--- config.mk ---
export PLATFORM = ihp-sg13g2
export DESIGN_NAME = copier_mc_flat
export DESIGN_NICKNAME = d
export VERILOG_FILES = /design/src/rtl/copier_mc_if.sv /design/src/rtl/copier_mc.sv /design/src/flat_wrapper.sv
export SDC_FILE = /design/constraint.sdc
export NUM_CORES = 1
export LEC_CHECK = 0
export BUFFER_PORTS_ARGS = -buffer_cell sg13g2_buf_2
export CELL_PAD_IN_SITES_DETAIL_PLACEMENT = 0
export CELL_PAD_IN_SITES_GLOBAL_PLACEMENT = 1
export CORE_ASPECT_RATIO = 1.2
export CORE_MARGIN = 24
export CORE_UTILIZATION = 35
export DETAILED_ROUTE_END_ITERATION = 8
export GPL_ROUTABILITY_DRIVEN = 0
export GPL_TIMING_DRIVEN = 1
export PLACE_DENSITY_LB_ADDON = 0.1
export SETUP_SLACK_MARGIN = 0.1
export SLEW_MARGIN = 20
export SYNTH_ARGS = -nofsm -noshare
export SYNTH_HDL_FRONTEND = slang
export SYNTH_SLANG_ARGS = --single-unit
--- constraint.sdc ---
create_clock -name CLK -period 1.7 [get_ports CLK]
set_input_delay 0.17 -clock CLK [delete_from_list [all_inputs] [get_ports CLK]]
set_output_delay 0.17 -clock CLK [all_outputs]
set_load 0.1 [all_outputs]
--- src/rtl/copier_mc_if.sv ---
// Single-port memory bus shared by all copier_mc channels.
// The copier is the master; the memory answers with mem_ready/mem_rdata.
interface copier_mc_if #(
  parameter int unsigned ADDR_W = 8,
  parameter int unsigned DATA_W = 8
) ();
  logic              mem_ren;
  logic              mem_wen;
  logic [ADDR_W-1:0] mem_addr;
  logic [DATA_W-1:0] mem_wdata;
  logic [DATA_W-1:0] mem_rdata;
  logic              mem_ready;

  modport master (
    output mem_ren, mem_wen, mem_addr, mem_wdata,
    input  mem_rdata, mem_ready
  );

  modport slave (
    input  mem_ren, mem_wen, mem_addr, mem_wdata,
    output mem_rdata, mem_ready
  );
endinterface

--- src/rtl/copier_mc.sv ---
// Multi-channel memory copier/filler with one shared memory port and word-level
// round-robin arbitration; copies run descending when dst > src so overlaps are safe.
module copier_mc #(
  parameter int unsigned NCH    = 2,
  parameter int unsigned ADDR_W = 8,
  parameter int unsigned DATA_W = 8,
  parameter int unsigned LEN_W  = 8
) (
  input  logic                  CLK,
  input  logic                  nRST,
  input  logic [NCH-1:0]        start,
  input  logic [NCH-1:0]        fill,
  input  logic [NCH*ADDR_W-1:0] src_addr,
  input  logic [NCH*ADDR_W-1:0] dst_addr,
  input  logic [NCH*LEN_W-1:0]  copy_size,
  input  logic [NCH*DATA_W-1:0] fill_data,
  output logic [NCH-1:0]        busy,
  output logic [NCH-1:0]        finished,
  copier_mc_if.master           mem
);
  localparam int unsigned IDX_W = (NCH > 1) ? $clog2(NCH) : 1;

  typedef enum logic [1:0] {StIdle, StRead, StWrite} state_e;

  state_e            r_state;
  logic [IDX_W-1:0]  r_rr;
  logic [IDX_W-1:0]  r_grant;
  logic [NCH-1:0]    r_busy;
  logic [NCH-1:0]    r_fin;
  logic [NCH-1:0]    r_fill;
  logic [NCH-1:0]    r_desc;
  logic [ADDR_W-1:0] r_rptr  [NCH];
  logic [ADDR_W-1:0] r_wptr  [NCH];
  logic [LEN_W-1:0]  r_rem   [NCH];
  logic [DATA_W-1:0] r_fdata [NCH];
  logic [DATA_W-1:0] r_buf;
  logic              r_ren;
  logic              r_wen;
  logic [ADDR_W-1:0] r_addr;
  logic [DATA_W-1:0] r_wdata;

  logic [ADDR_W-1:0] w_src  [NCH];
  logic [ADDR_W-1:0] w_dst  [NCH];
  logic [LEN_W-1:0]  w_size [NCH];
  logic [DATA_W-1:0] w_fdat [NCH];
  logic              w_any;
  logic [IDX_W-1:0]  w_gnt;

  always_comb begin
    for (int i = 0; i < NCH; i++) begin
      w_src[i]  = src_addr[i*ADDR_W +: ADDR_W];
      w_dst[i]  = dst_addr[i*ADDR_W +: ADDR_W];
      w_size[i] = copy_size[i*LEN_W +: LEN_W];
      w_fdat[i] = fill_data[i*DATA_W +: DATA_W];
    end
  end

  // First busy channel at or after the round-robin pointer.
  always_comb begin
    w_any = 1'b0;
    w_gnt = '0;
    for (int k = 0; k < NCH; k++) begin
      if (!w_any && r_busy[(int'(r_rr) + k) % int'(NCH)]) begin
        w_any = 1'b1;
        w_gnt = IDX_W'((int'(r_rr) + k) % int'(NCH));
      end
    end
  end

  always_ff @(posedge CLK or negedge nRST) begin
    if (!nRST) begin
      r_state <= StIdle;
      r_rr    <= '0;
      r_grant <= '0;
      r_busy  <= '0;
      r_fin   <= '0;
      r_fill  <= '0;
      r_desc  <= '0;
      r_buf   <= '0;
      r_ren   <= 1'b0;
      r_wen   <= 1'b0;
      r_addr  <= '0;
      r_wdata <= '0;
      for (int i = 0; i < NCH; i++) begin
        r_rptr[i]  <= '0;
        r_wptr[i]  <= '0;
        r_rem[i]   <= '0;
        r_fdata[i] <= '0;
      end
    end else begin
      r_fin <= '0;
      for (int i = 0; i < NCH; i++) begin
        if (start[i] && !r_busy[i]) begin
          if (w_size[i] == '0) begin
            r_fin[i] <= 1'b1;
          end else begin
            r_busy[i]  <= 1'b1;
            r_fill[i]  <= fill[i];
            r_rem[i]   <= w_size[i];
            r_fdata[i] <= w_fdat[i];
            if (!fill[i] && (w_dst[i] > w_src[i])) begin
              r_desc[i] <= 1'b1;
              r_rptr[i] <= w_src[i] + ADDR_W'(w_size[i]) - ADDR_W'(1);
              r_wptr[i] <= w_dst[i] + ADDR_W'(w_size[i]) - ADDR_W'(1);
            end else begin
              r_desc[i] <= 1'b0;
              r_rptr[i] <= w_src[i];
              r_wptr[i] <= w_dst[i];
            end
          end
        end
      end

      unique case (r_state)
        StIdle: begin
          if (w_any) begin
            r_grant <= w_gnt;
            if (r_fill[w_gnt]) begin
              r_state <= StWrite;
              r_wen   <= 1'b1;
              r_addr  <= r_wptr[w_gnt];
              r_wdata <= r_fdata[w_gnt];
            end else begin
              r_state <= StRead;
              r_ren   <= 1'b1;
              r_addr  <= r_rptr[w_gnt];
            end
          end
        end
        StRead: begin
          if (mem.mem_ready) begin
            r_buf   <= mem.mem_rdata;
            r_ren   <= 1'b0;
            r_state <= StWrite;
          end
        end
        StWrite: begin
          // A copy arrives here with the enable low and launches the write from the buffer.
          if (!r_wen) begin
            r_wen   <= 1'b1;
            r_addr  <= r_wptr[r_grant];
            r_wdata <= r_buf;
          end else if (mem.mem_ready) begin
            r_wen <= 1'b0;
            if (r_desc[r_grant]) begin
              r_rptr[r_grant] <= r_rptr[r_grant] - ADDR_W'(1);
              r_wptr[r_grant] <= r_wptr[r_grant] - ADDR_W'(1);
            end else begin
              r_rptr[r_grant] <= r_rptr[r_grant] + ADDR_W'(1);
              r_wptr[r_grant] <= r_wptr[r_grant] + ADDR_W'(1);
            end
            r_rem[r_grant] <= r_rem[r_grant] - LEN_W'(1);
            if (r_rem[r_grant] == LEN_W'(1)) begin
              r_busy[r_grant] <= 1'b0;
              r_fin[r_grant]  <= 1'b1;
            end
            r_rr    <= (r_grant == IDX_W'(NCH - 1)) ? '0 : r_grant + IDX_W'(1);
            r_state <= StIdle;
          end
        end
        default: r_state <= StIdle;
      endcase
    end
  end

  assign busy          = r_busy;
  assign finished      = r_fin;
  assign mem.mem_ren   = r_ren;
  assign mem.mem_wen   = r_wen;
  assign mem.mem_addr  = r_addr;
  assign mem.mem_wdata = r_wdata;
endmodule

--- src/flat_wrapper.sv ---
// flat-port wrapper written by rule: the top's interface ports become plain ports
module copier_mc_flat 
#(
  parameter int unsigned NCH    = 2,
  parameter int unsigned ADDR_W = 8,
  parameter int unsigned DATA_W = 8,
  parameter int unsigned LEN_W  = 8
)
  (CLK, nRST, start, fill, src_addr, dst_addr, copy_size, fill_data, busy, finished, mem_mem_ren, mem_mem_wen, mem_mem_addr, mem_mem_wdata, mem_mem_rdata, mem_mem_ready);
  copier_mc_if #(.ADDR_W(ADDR_W), .DATA_W(DATA_W)) mem_i ();
  input  logic CLK;
  input  logic nRST;
  input  logic [NCH-1:0] start;
  input  logic [NCH-1:0] fill;
  input  logic [NCH*ADDR_W-1:0] src_addr;
  input  logic [NCH*ADDR_W-1:0] dst_addr;
  input  logic [NCH*LEN_W-1:0] copy_size;
  input  logic [NCH*DATA_W-1:0] fill_data;
  output logic [NCH-1:0] busy;
  output logic [NCH-1:0] finished;
  output wire logic [$bits(mem_i.mem_ren)-1:0] mem_mem_ren;
  output wire logic [$bits(mem_i.mem_wen)-1:0] mem_mem_wen;
  output wire logic [$bits(mem_i.mem_addr)-1:0] mem_mem_addr;
  output wire logic [$bits(mem_i.mem_wdata)-1:0] mem_mem_wdata;
  input wire logic [$bits(mem_i.mem_rdata)-1:0] mem_mem_rdata;
  input wire logic [$bits(mem_i.mem_ready)-1:0] mem_mem_ready;
  assign mem_mem_ren = mem_i.mem_ren;
  assign mem_mem_wen = mem_i.mem_wen;
  assign mem_mem_addr = mem_i.mem_addr;
  assign mem_mem_wdata = mem_i.mem_wdata;
  assign mem_i.mem_rdata = mem_mem_rdata;
  assign mem_i.mem_ready = mem_mem_ready;
  copier_mc #(.NCH(NCH), .ADDR_W(ADDR_W), .DATA_W(DATA_W), .LEN_W(LEN_W)) u_core (.CLK(CLK), .nRST(nRST), .start(start), .fill(fill), .src_addr(src_addr), .dst_addr(dst_addr), .copy_size(copy_size), .fill_data(fill_data), .busy(busy), .finished(finished), .mem(mem_i));
endmodule
==> results.json, run 1 <==
{
  "initial_core_util": 0.355,
  "ir_drop_uv": 18800,
  "path_delay_family": "compound AO/OA/AOI/OAI gates",
  "cts-hold-fix-buffers": 0,
  "cts_tree": "built",
  "yosysWarnings": 1,
  "hp-class": "primary input to register",
  "synthFlopType": "dfrbpq_1",
  "required_ns": 1.89,
  "root_buffer": "buf_8",
  "synth-seq-cells": 102,
  "worstPathCellList": "buf_8 > mux2_1 > or4_1 > o21ai_1 > buf_2 > o21ai_1 > buf_2 > nand2_1 > o21ai_1 > o21ai_1 > a21oi_1",
  "leakage_nw": 1730,
  "core.rowCount": 61,
  "synth_nets": 1225,
  "muxShareOfSynthArea": 0.0720,
  "post_drt_wl_per_cell_um": 30.4,
  "hold_viol": 0,
  "clk_latency_ns": 0.31,
  "violations": "max-fanout violations",
  "synthSimpleGateAreaFrac": 0.266,
  "max_stage_delay_ns": 0.25,
  "crit_path_max_fanout": 6,
  "area_growth_pct": 15.6,
  "start_kind": "register",
  "wl_um": 42700,
  "crit_top_cell": "o21ai_1",
  "outcome": "finished with violations",
  "htree_num_levels": 4,
  "cts-buffers-inserted": 17,
  "fmax_mhz": 624,
  "regArea_sq_mm": 0.00500,
  "io_pins": 101,
  "timing.max_cap.violations": 0,
  "grt_pass1_wl_um": 64100,
  "die_h_um": 282,
  "antenna_found_initial": 0,
  "finalCritPeriodShare": 0.943,
  "dp_cells": 1353,
  "antenna_cells": 0,
  "final_antenna_net_count": 0,
  "netlist_instances": 1146,
  "fin_cells": 1402,
  "grt_max_degree": 17,
  "drv_fanout": 1,
  "ctsLongestPathBuffers": 2,
  "rrSetupSlack_ns": 0.1,
  "rsz0062_at_grt": "true",
  "power_density_mw_per_mm2": 728,
  "synth.distinct_cells": 36,
  "synth-xor-area-share": 0.0784,
  "synth_compound_area_frac": 0.173,
  "syn-mean-instance-area_sq_um": 13.9,
  "die_area_sq_mm": 0.0684,
  "grt_overflow_total": 0,
  "grt_pass1_vias": 8974,
  "core-area_sq_mm": 0.0448,
  "end_kind": "register",
  "fill_cells": 2941,
  "worstMarginPinSlew_ns": 0.467,
  "drive_above_1_share": 0.146,
  "die_w_um": 243,
  "relSlewSlack": 0.814,
  "cp_data_arrival_time_ns": 1.79,
  "finalCriticalPeriod_ns": 1.60,
  "critical_path_class": "register to register",
  "synth_area_sq_mm": 0.0159,
  "setup_viol": 0,
  "multi_input_area_sq_mm": 0.00943,
  "holdWs_ns": 0.0581,
  "clkTransAtPathRegs_ns": 0.03,
  "clkSinkCount": 102,
  "final_nets": 1468,
  "drc": 0,
  "clock-skew-final_ns": 0.0144,
  "slew_viol_final": 0,
  "dr.pass1.iters": 5,
  "dr_total_vias": 8932,
  "hpwl_um": 35200,
  "synth_comb_area_leader": "simple AND/OR/NAND/NOR gates",
  "first_iter_violations": 433,
  "taps": 0,
  "track_usage": 0.0818,
  "vias_per_cell": 6.37,
  "slowest_stage": "dfrbpq_2",
  "portBuffers": 100,
  "yosysSeqAreaShare": 0.314,
  "path_buf_inv": 3
}
cells by family (layout without fill, tap and decap cells):
logic type,after synthesis,in the layout
AND/OR/NAND/NOR,468,468
AO/OA/AOI/OAI,272,272
XOR/XNOR,86,86
buffers and inverters,155,411
flip-flops,102,102
multiplexers,63,63
metal layers:
| metal | share of wire | track usage | routed length (um) | vias up |
|---|---|---|---|---|
| Metal1 | - | - | - | 4568 |
| Metal2 | 0.55 | 0.214 | 23700 | 4200 |
| Metal3 | 0.42 | 0.122 | 18000 | 159 |
| Metal4 | 0.023 | 0 | 963 | 5 |
| Metal5 | 0.00040 | 0 | 17 | - |
synthesized netlist by cell type, types with 9 or more instances:
library cell  number  area (sq um)
a21o_1            19           241
a21oi_1           92           835
a221oi_1          28           406
a22oi_1           27           293
and2_1            29           263
buf_1             67           486
buf_2             23           209
buf_8             19           448
dfrbpq_1         102          5000
inv_1             36           196
mux2_1            61          1110
nand2_1          109           791
nand2b_1          33           299
nand3_1           50           454
nand3b_1          13           165
nand4_1           28           305
nor2_1            80           581
nor2b_1           30           272
nor3_1            42           381
nor4_1            15           163
o21ai_1          103           934
or4_1              9           131
xnor2_1           50           726
xor2_1            36           523
path summary, 6_finish.rpt:
kind	startpoint	end	cells past startpoint
min in group asynchronous	nRST	u_core.r_fdata[4]	1
min	mem_mem_rdata[6]	u_core.r_buf[6]	2
max in group asynchronous	nRST	u_core.busy[1]	3
min reg2reg	u_core.mem.mem_wdata[3]	u_core.mem.mem_wdata[3]	2
max	u_core.r_grant	u_core.r_wptr[14]	11
max reg2reg	u_core.r_grant	u_core.r_wptr[14]	11
repair_timing:
item                       4_1_cts  5_1_grt
hold endpoints to repair         0        0
setup endpoints to repair        7       22
setup buffers                    5       12
gates resized for setup          2       30
pin swaps                        4       19
cell usage in the layout (no fill, tap or decap), drive strengths merged:
cell,count
mux2,63
nand3,50
nand4,28
nor2b,30
nand3b,13
inv,47
or4,9
a221oi,28
or3,4
a21oi,95
xor2,36
a21o,19
and2,29
nand2b,33
dfrbpq,102
nor4,22
or2,8
nor3,47
nor2,82
a22oi,27
xnor2,50
buf,364
o21ai,103
and3,4
nand2,109
report_power, final:
group	switching (mW)	internal, mW
Sequential	0.588	4.71
Combinational	3.44	2.42
Clock	0.777	1.46
stage by stage:
stage	setup TNS (ns)	power [mW]	util	instance area (sq um)	setup slack, ns
final	0	13.4	0.411	18400	0.0968
after global routing	0	14.2	0.411	18400	0.0498
after CTS	0	13.3	0.406	18200	0.102
after detailed placement	-0.186	11.0	0.386	17300	-0.0642
after global placement	-0.153	11.0	0.386	17300	-0.0407
after floorplan	0	9.18	-	15900	0.156
flip-flops by register name (all words and copies together), names as in the netlist, 2 cells and up:
signal	count
u_core.r_buf	8
u_core.r_state	2
u_core.mem.mem_addr	8
u_core.r_rptr	16
u_core.r_wptr	16
u_core.finished	2
u_core.r_fdata	16
u_core.mem.mem_wdata	8
u_core.r_rem	16
u_core.busy	2
u_core.r_desc	2
u_core.r_fill	2
area by class of cell:
cell class,count,area share
Timing Repair Buffer,342,0.159
Clock inverter,10,0.00296
Sequential cell,102,0.272
Multi-Input combinational cell,889,0.512
Inverter,37,0.0111
Clock buffer,22,0.0427
(Power assumes the default switching activity.)
==> run 2, diff against run 1 <==
Settings changed: PLACE_DENSITY set to 0.75, PLACE_DENSITY_LB_ADDON 0.1 to not set, RECOVER_POWER set to 50.
==> run 2 against run 1 <==
  * The run still ends with max-fanout violations unresolved
  * Highest routed layer unchanged
  * Cell count is 3.9% lower
  * Combinational power fell by 3%
  * Sequential share of layout area grew 0.66 points
  * Sequential power is essentially flat
  * Sequential cell count unchanged
==> results.json, run 2 (synthesis results as in run 1) <==
{
  "rrSetupSlack_ns": 0.16,
  "final_nets": 1418,
  "hpwl_um": 32400,
  "start_kind": "register",
  "mostFrequentLayoutCell": "buf_1",
  "htree_num_levels": 4,
  "violations": "max-fanout violations",
  "hold_path_end": "u_core.r_fdata[9]",
  "cp_data_arrival_time_ns": 1.73,
  "grt_overflow_total": 0,
  "slowest_stage": "dfrbpq_2",
  "multi_input_area_sq_mm": 0.00944,
  "first_iter_violations": 478,
  "vias_per_cell": 6.51,
  "drc": 0,
  "antenna_found_initial": 0,
  "taps": 0,
  "rsz0062_at_grt": "true",
  "wl_um": 39600,
  "required_ns": 1.88,
  "relSlewSlack": 0.817,
  "leakage_nw": 1770,
  "post_drt_wl_per_cell_um": 29.4,
  "min_from": "fill_data[1]",
  "timing.max_cap.violations": 0,
  "io_pins": 101,
  "grt_pass1_vias": 8695,
  "drive_above_1_share": 0.135,
  "final_cell_mix": "buf_1 (163), buf_2 (112), nand2_1 (108)",
  "final_core_util": 0.401,
  "clock-skew-final_ns": 0.00455,
  "core.rowCount": 61,
  "outcome": "finished with violations",
  "cts-buffers-inserted": 17,
  "max_stage_delay_ns": 0.21,
  "clkSinkCount": 102,
  "dp_cells": 1304,
  "end_kind": "register",
  "fill_cells": 2876,
  "r2r-start": "u_core.r_grant",
  "area_growth_pct": 12.9,
  "r2r_cells": 11,
  "dr.pass1.iters": 5,
  "worstMarginPinSlew_ns": 0.458,
  "finalCriticalPeriod_ns": 1.54,
  "clkTransAtPathRegs_ns": 0.03,
  "die_area_sq_mm": 0.0684,
  "track_usage": 0.0754,
  "setup_viol": 0,
  "die_w_um": 243,
  "final_area_sq_mm": 0.0180,
  "ir_drop_uv": 14100,
  "grt_pass1_wl_um": 59900,
  "rr_endpoint": "u_core.r_wptr[14]",
  "dr_total_vias": 8773,
  "antenna_cells": 0,
  "final_antenna_net_count": 0,
  "root_buffer": "buf_8",
  "portBuffers": 100,
  "drv_fanout": 1,
  "core-area_sq_mm": 0.0448,
  "crit_top_cell": "o21ai_1",
  "slew_viol_final": 0,
  "grt_max_degree": 17,
  "dpl_cell_area_sq_mm": 0.0169,
  "fin_tns_setup_ns": 0,
  "clk_latency_ns": 0.30,
  "fin_cells": 1347,
  "finalCritPeriodShare": 0.909,
  "cts_tree": "built",
  "initial_core_util": 0.355,
  "power_density_mw_per_mm2": 734,
  "die_h_um": 282,
  "critical_path_class": "register to register",
  "hold_depth": 2,
  "hp-class": "primary input to register",
  "worstPathCellList": "buf_8 > buf_1 > mux2_1 > or4_1 > o21ai_1 > buf_4 > o21ai_1 > nand2_1 > o21ai_1 > o21ai_1 > a21oi_1",
  "fmax_mhz": 647,
  "ctsLongestPathBuffers": 2,
  "regArea_sq_mm": 0.00500,
  "crit_path_max_fanout": 8,
  "hold_viol": 0
}
## run 2: changes by cell type in the layout (fill, tap and decap cells not counted), sizes merged
cell  delta
buf     -55
## run 2: final cells by class
type                       count  area share
clock buffer                  17      0.0417
clock inverter                10     0.00303
inverter                      37      0.0114
multi-input combinational    889       0.525
sequential                   102       0.278
timing repair buffer         292       0.140
## run 2: timing repair
| action | in CTS | in global routing |
|---|---|---|
| endpoints found under the setup margin | 17 | 20 |
| gates resized for setup | 6 | 22 |
| hold buffers | 0 | 0 |
| setup buffers | 5 | 11 |
| pin swaps | 3 | 17 |
## run 2: how the worst max path moves through the flow
stage | startpoint | to | cells past startpoint
after floorplan | u_core.busy[1] | u_core.mem.mem_wdata[7] | 9
after global placement | src_addr[9] | u_core.r_rptr[7] | 11
after detailed placement | src_addr[9] | u_core.r_rptr[7] | 11
after CTS | u_core.r_grant | u_core.r_wptr[14] | 12
after global routing | u_core.r_grant | u_core.r_wptr[14] | 11
final | u_core.r_grant | u_core.r_wptr[14] | 11
## run 2: per-layer routing
metal / up-vias / wire [um] / global-route usage / share of wire
Metal1: 4479 / - / - / -
Metal2: 4100 / 20900 / 0.188 / 0.53
Metal3: 192 / 17400 / 0.118 / 0.44
Metal4: 2 / 1360 / 0.00232 / 0.034
Metal5: - / 2 / 0 / 0.000050
## run 2: power by group
part,switching [mW],internal [mW]
Clock,0.749,1.43
Combinational,3.39,2.31
Sequential,0.590,4.71
## run 2: metrics by stage
stage	hold WS [ns]	total power [mW]	worst slack (ns)
CTS	0.0202	13.0	0.115
floorplan	0.267	9.18	0.156
finish	0.0562	13.2	0.155
detailed placement	0.277	10.8	-0.0282
global route	0.0284	13.9	0.0534
global placement	0.271	10.7	0.00619
## run 2: worst max-delay path: cells and delay by family (launching register included)
family,cells,cell delay (ns)
compound gates,5,0.49
buf+inv,3,0.31
flops,1,0.21
mux,1,0.17
simple gates,2,0.24
==> run 3, diff against run 2 <==
Settings changed: PLACE_DENSITY 0.75 to not set, PLACE_DENSITY_LB_ADDON set to 0.1.
==> run 3 against run 2 <==
  * Die area is the same
  * Clock skew grew 0.012 ns
  * Combinational power grew 2%
  * Global-route usage grew 0.64 points
  * Routed wire length grew 7.6%
  * Sequential share of layout area shrank 0.62 points
  * Register-to-register slack lost 0.06 ns
  * Via count grew 2.2%
  * The flow still finishes with violations (max-fanout violations)
  * Worst setup slack lost 0.059 ns
  * Fmax shrank 3.7%
==> results.json, run 3 (synthesis results as in run 1) <==
{
  "outcome": "finished with violations",
  "violations": "max-fanout violations",
  "dr.pass1.iters": 5,
  "area_growth_pct": 15.5,
  "post_drt_wl_per_cell_um": 30.4,
  "fill_cells": 2948,
  "cts_tree": "built",
  "antenna_found_initial": 0,
  "power_mw": 13.4,
  "finalCritPeriodShare": 0.943,
  "final_cell_mix": "buf_1 (207), buf_2 (122), nand2_1 (107)",
  "leakage_nw": 1730,
  "track_usage": 0.0818,
  "portBuffers": 100,
  "drc": 0,
  "max_stage_delay_ns": 0.25,
  "fin_cells": 1402,
  "vias_per_cell": 6.39,
  "worstMarginPinSlew_ns": 0.474,
  "power_switching_mw": 4.80,
  "die_h_um": 282,
  "pre_cts_slack_ns": -0.0642,
  "die_area_sq_mm": 0.0684,
  "grt_overflow_total": 0,
  "taps": 0,
  "required_ns": 1.89,
  "setup_viol": 0,
  "p_seq_frac": 0.396,
  "hpwl_um": 35200,
  "final_core_util": 0.410,
  "relSlewSlack": 0.811,
  "critical_path_class": "register to register",
  "worst_slack_ns": 0.0961,
  "core.rowCount": 61,
  "dpl_cell_area_sq_mm": 0.0173,
  "fmax_mhz": 623,
  "slowest_stage": "dfrbpq_2",
  "start_kind": "register",
  "clkPwrFrac": 0.168,
  "dp_cells": 1353,
  "path_delay_family": "compound AO/OA/AOI/OAI gates",
  "clkTransAtPathRegs_ns": 0.03,
  "final_area_sq_mm": 0.0184,
  "htree_num_levels": 4,
  "wl_um": 42600,
  "pwr-share-comb": 0.437,
  "grt_pass1_vias": 8974,
  "io_pins": 101,
  "cp_data_arrival_time_ns": 1.80,
  "clk_latency_ns": 0.31,
  "crit_path_max_fanout": 6,
  "die_w_um": 243,
  "rsz0062_at_grt": "true",
  "p_sw_frac": 0.359,
  "worstPathCellList": "buf_8 > mux2_1 > or4_1 > o21ai_1 > buf_2 > o21ai_1 > buf_2 > nand2_1 > o21ai_1 > o21ai_1 > a21oi_1",
  "ctsLongestPathBuffers": 2,
  "antenna_cells": 0,
  "power_density_mw_per_mm2": 728,
  "final_nets": 1468,
  "drive_above_1_share": 0.137,
  "core-area_sq_mm": 0.0448,
  "mostFrequentLayoutCell": "buf_1",
  "ir_drop_uv": 18800,
  "path_buf_inv": 3,
  "initial_core_util": 0.355,
  "finalCriticalPeriod_ns": 1.60,
  "hold_viol": 0,
  "timing.max_cap.violations": 0,
  "final_antenna_net_count": 0,
  "end_kind": "register",
  "crit_top_cell": "o21ai_1",
  "clkSinkCount": 102,
  "cts-hold-fix-buffers": 0,
  "grt_pass1_wl_um": 64100,
  "hp-class": "primary input to register",
  "slew_viol_final": 0,
  "root_buffer": "buf_8",
  "clock-skew-final_ns": 0.0166,
  "cts-buffers-inserted": 17,
  "grt_max_degree": 17,
  "p_int_mw": 8.58,
  "drv_fanout": 1,
  "dr_total_vias": 8963,
  "first_iter_violations": 429
}
## run 3: changes by cell type in the layout (fill, tap and decap cells not counted), sizes merged
| cell | previous run | this run |
|---|---|---|
| buf | 309 | 364 |
## run 3: repair_timing
item	in CTS	in global routing
pin swaps	4	19
setup buffers	5	12
endpoints found under the setup margin	7	22
resized for setup	2	30
cloned	0	0
hold endpoints to repair	0	0
## run 3: worst reg2reg max path, stage by stage, from the launching register on
cell and delay (ns):
dfrbpq_2 0.25, buf_8 0.11, mux2_1 0.17, or4_1 0.23, o21ai_1 0.12, buf_2 0.15, o21ai_1 0.07, buf_2 0.09
nand2_1 0.04, o21ai_1 0.08, o21ai_1 0.10, a21oi_1 0.07
## run 3: stage by stage
| step | hold WS [ns] | TNS, ns |
|---|---|---|
| detailed placement | 0.275 | -0.186 |
| finish | 0.0559 | 0 |
| floorplan | 0.267 | 0 |
| global placement | 0.271 | -0.153 |
| CTS | 0.0248 | 0 |
| global route | 0.0145 | 0 |
## run 3: layout make-up
cell class | count | area (sq um) | area share
multi-input combinational | 889 | 9430 | 0.513
timing repair buffer | 342 | 2910 | 0.158
sequential | 102 | 5000 | 0.272
inverter | 37 | 205 | 0.0112
clock inverter | 10 | 54.4 | 0.00296
clock buffer | 22 | 786 | 0.0427
## run 3: worst paths after layout
check,from,endpoint,slack [ns],depth (start not counted)
worst max-delay path,u_core.r_grant,u_core.r_wptr[14],0.1,11
worst max register to register,u_core.r_grant,u_core.r_wptr[14],0.1,11
max in group asynchronous,nRST,u_core.r_rptr[11],0.97,3
min in group asynchronous,nRST,u_core.r_fdata[4],0.15,1
worst min register to register,u_core.mem.mem_wdata[3],u_core.mem.mem_wdata[3],0.28,2
worst min-delay path,mem_mem_rdata[6],u_core.r_buf[6],0.06,2
## run 3: layer usage
metal | GRT usage | vias up | routed length (um)
Metal1 | - | 4567 | -
Metal2 | 0.214 | 4220 | 23700
Metal3 | 0.122 | 170 | 18000
Metal4 | 0 | 6 | 947
Metal5 | 0 | - | 21
## run 3: power by group through the flow
stage | logic (mW) | registers [mW] | clock network [mW]
floorplan | 3.51 | 5.66 | 0
global placement | 5.66 | 5.32 | 0
detailed placement | 5.64 | 5.32 | 0
CTS | 5.72 | 5.30 | 2.28
global route | 6.43 | 5.40 | 2.37
finish | 5.84 | 5.30 | 2.24
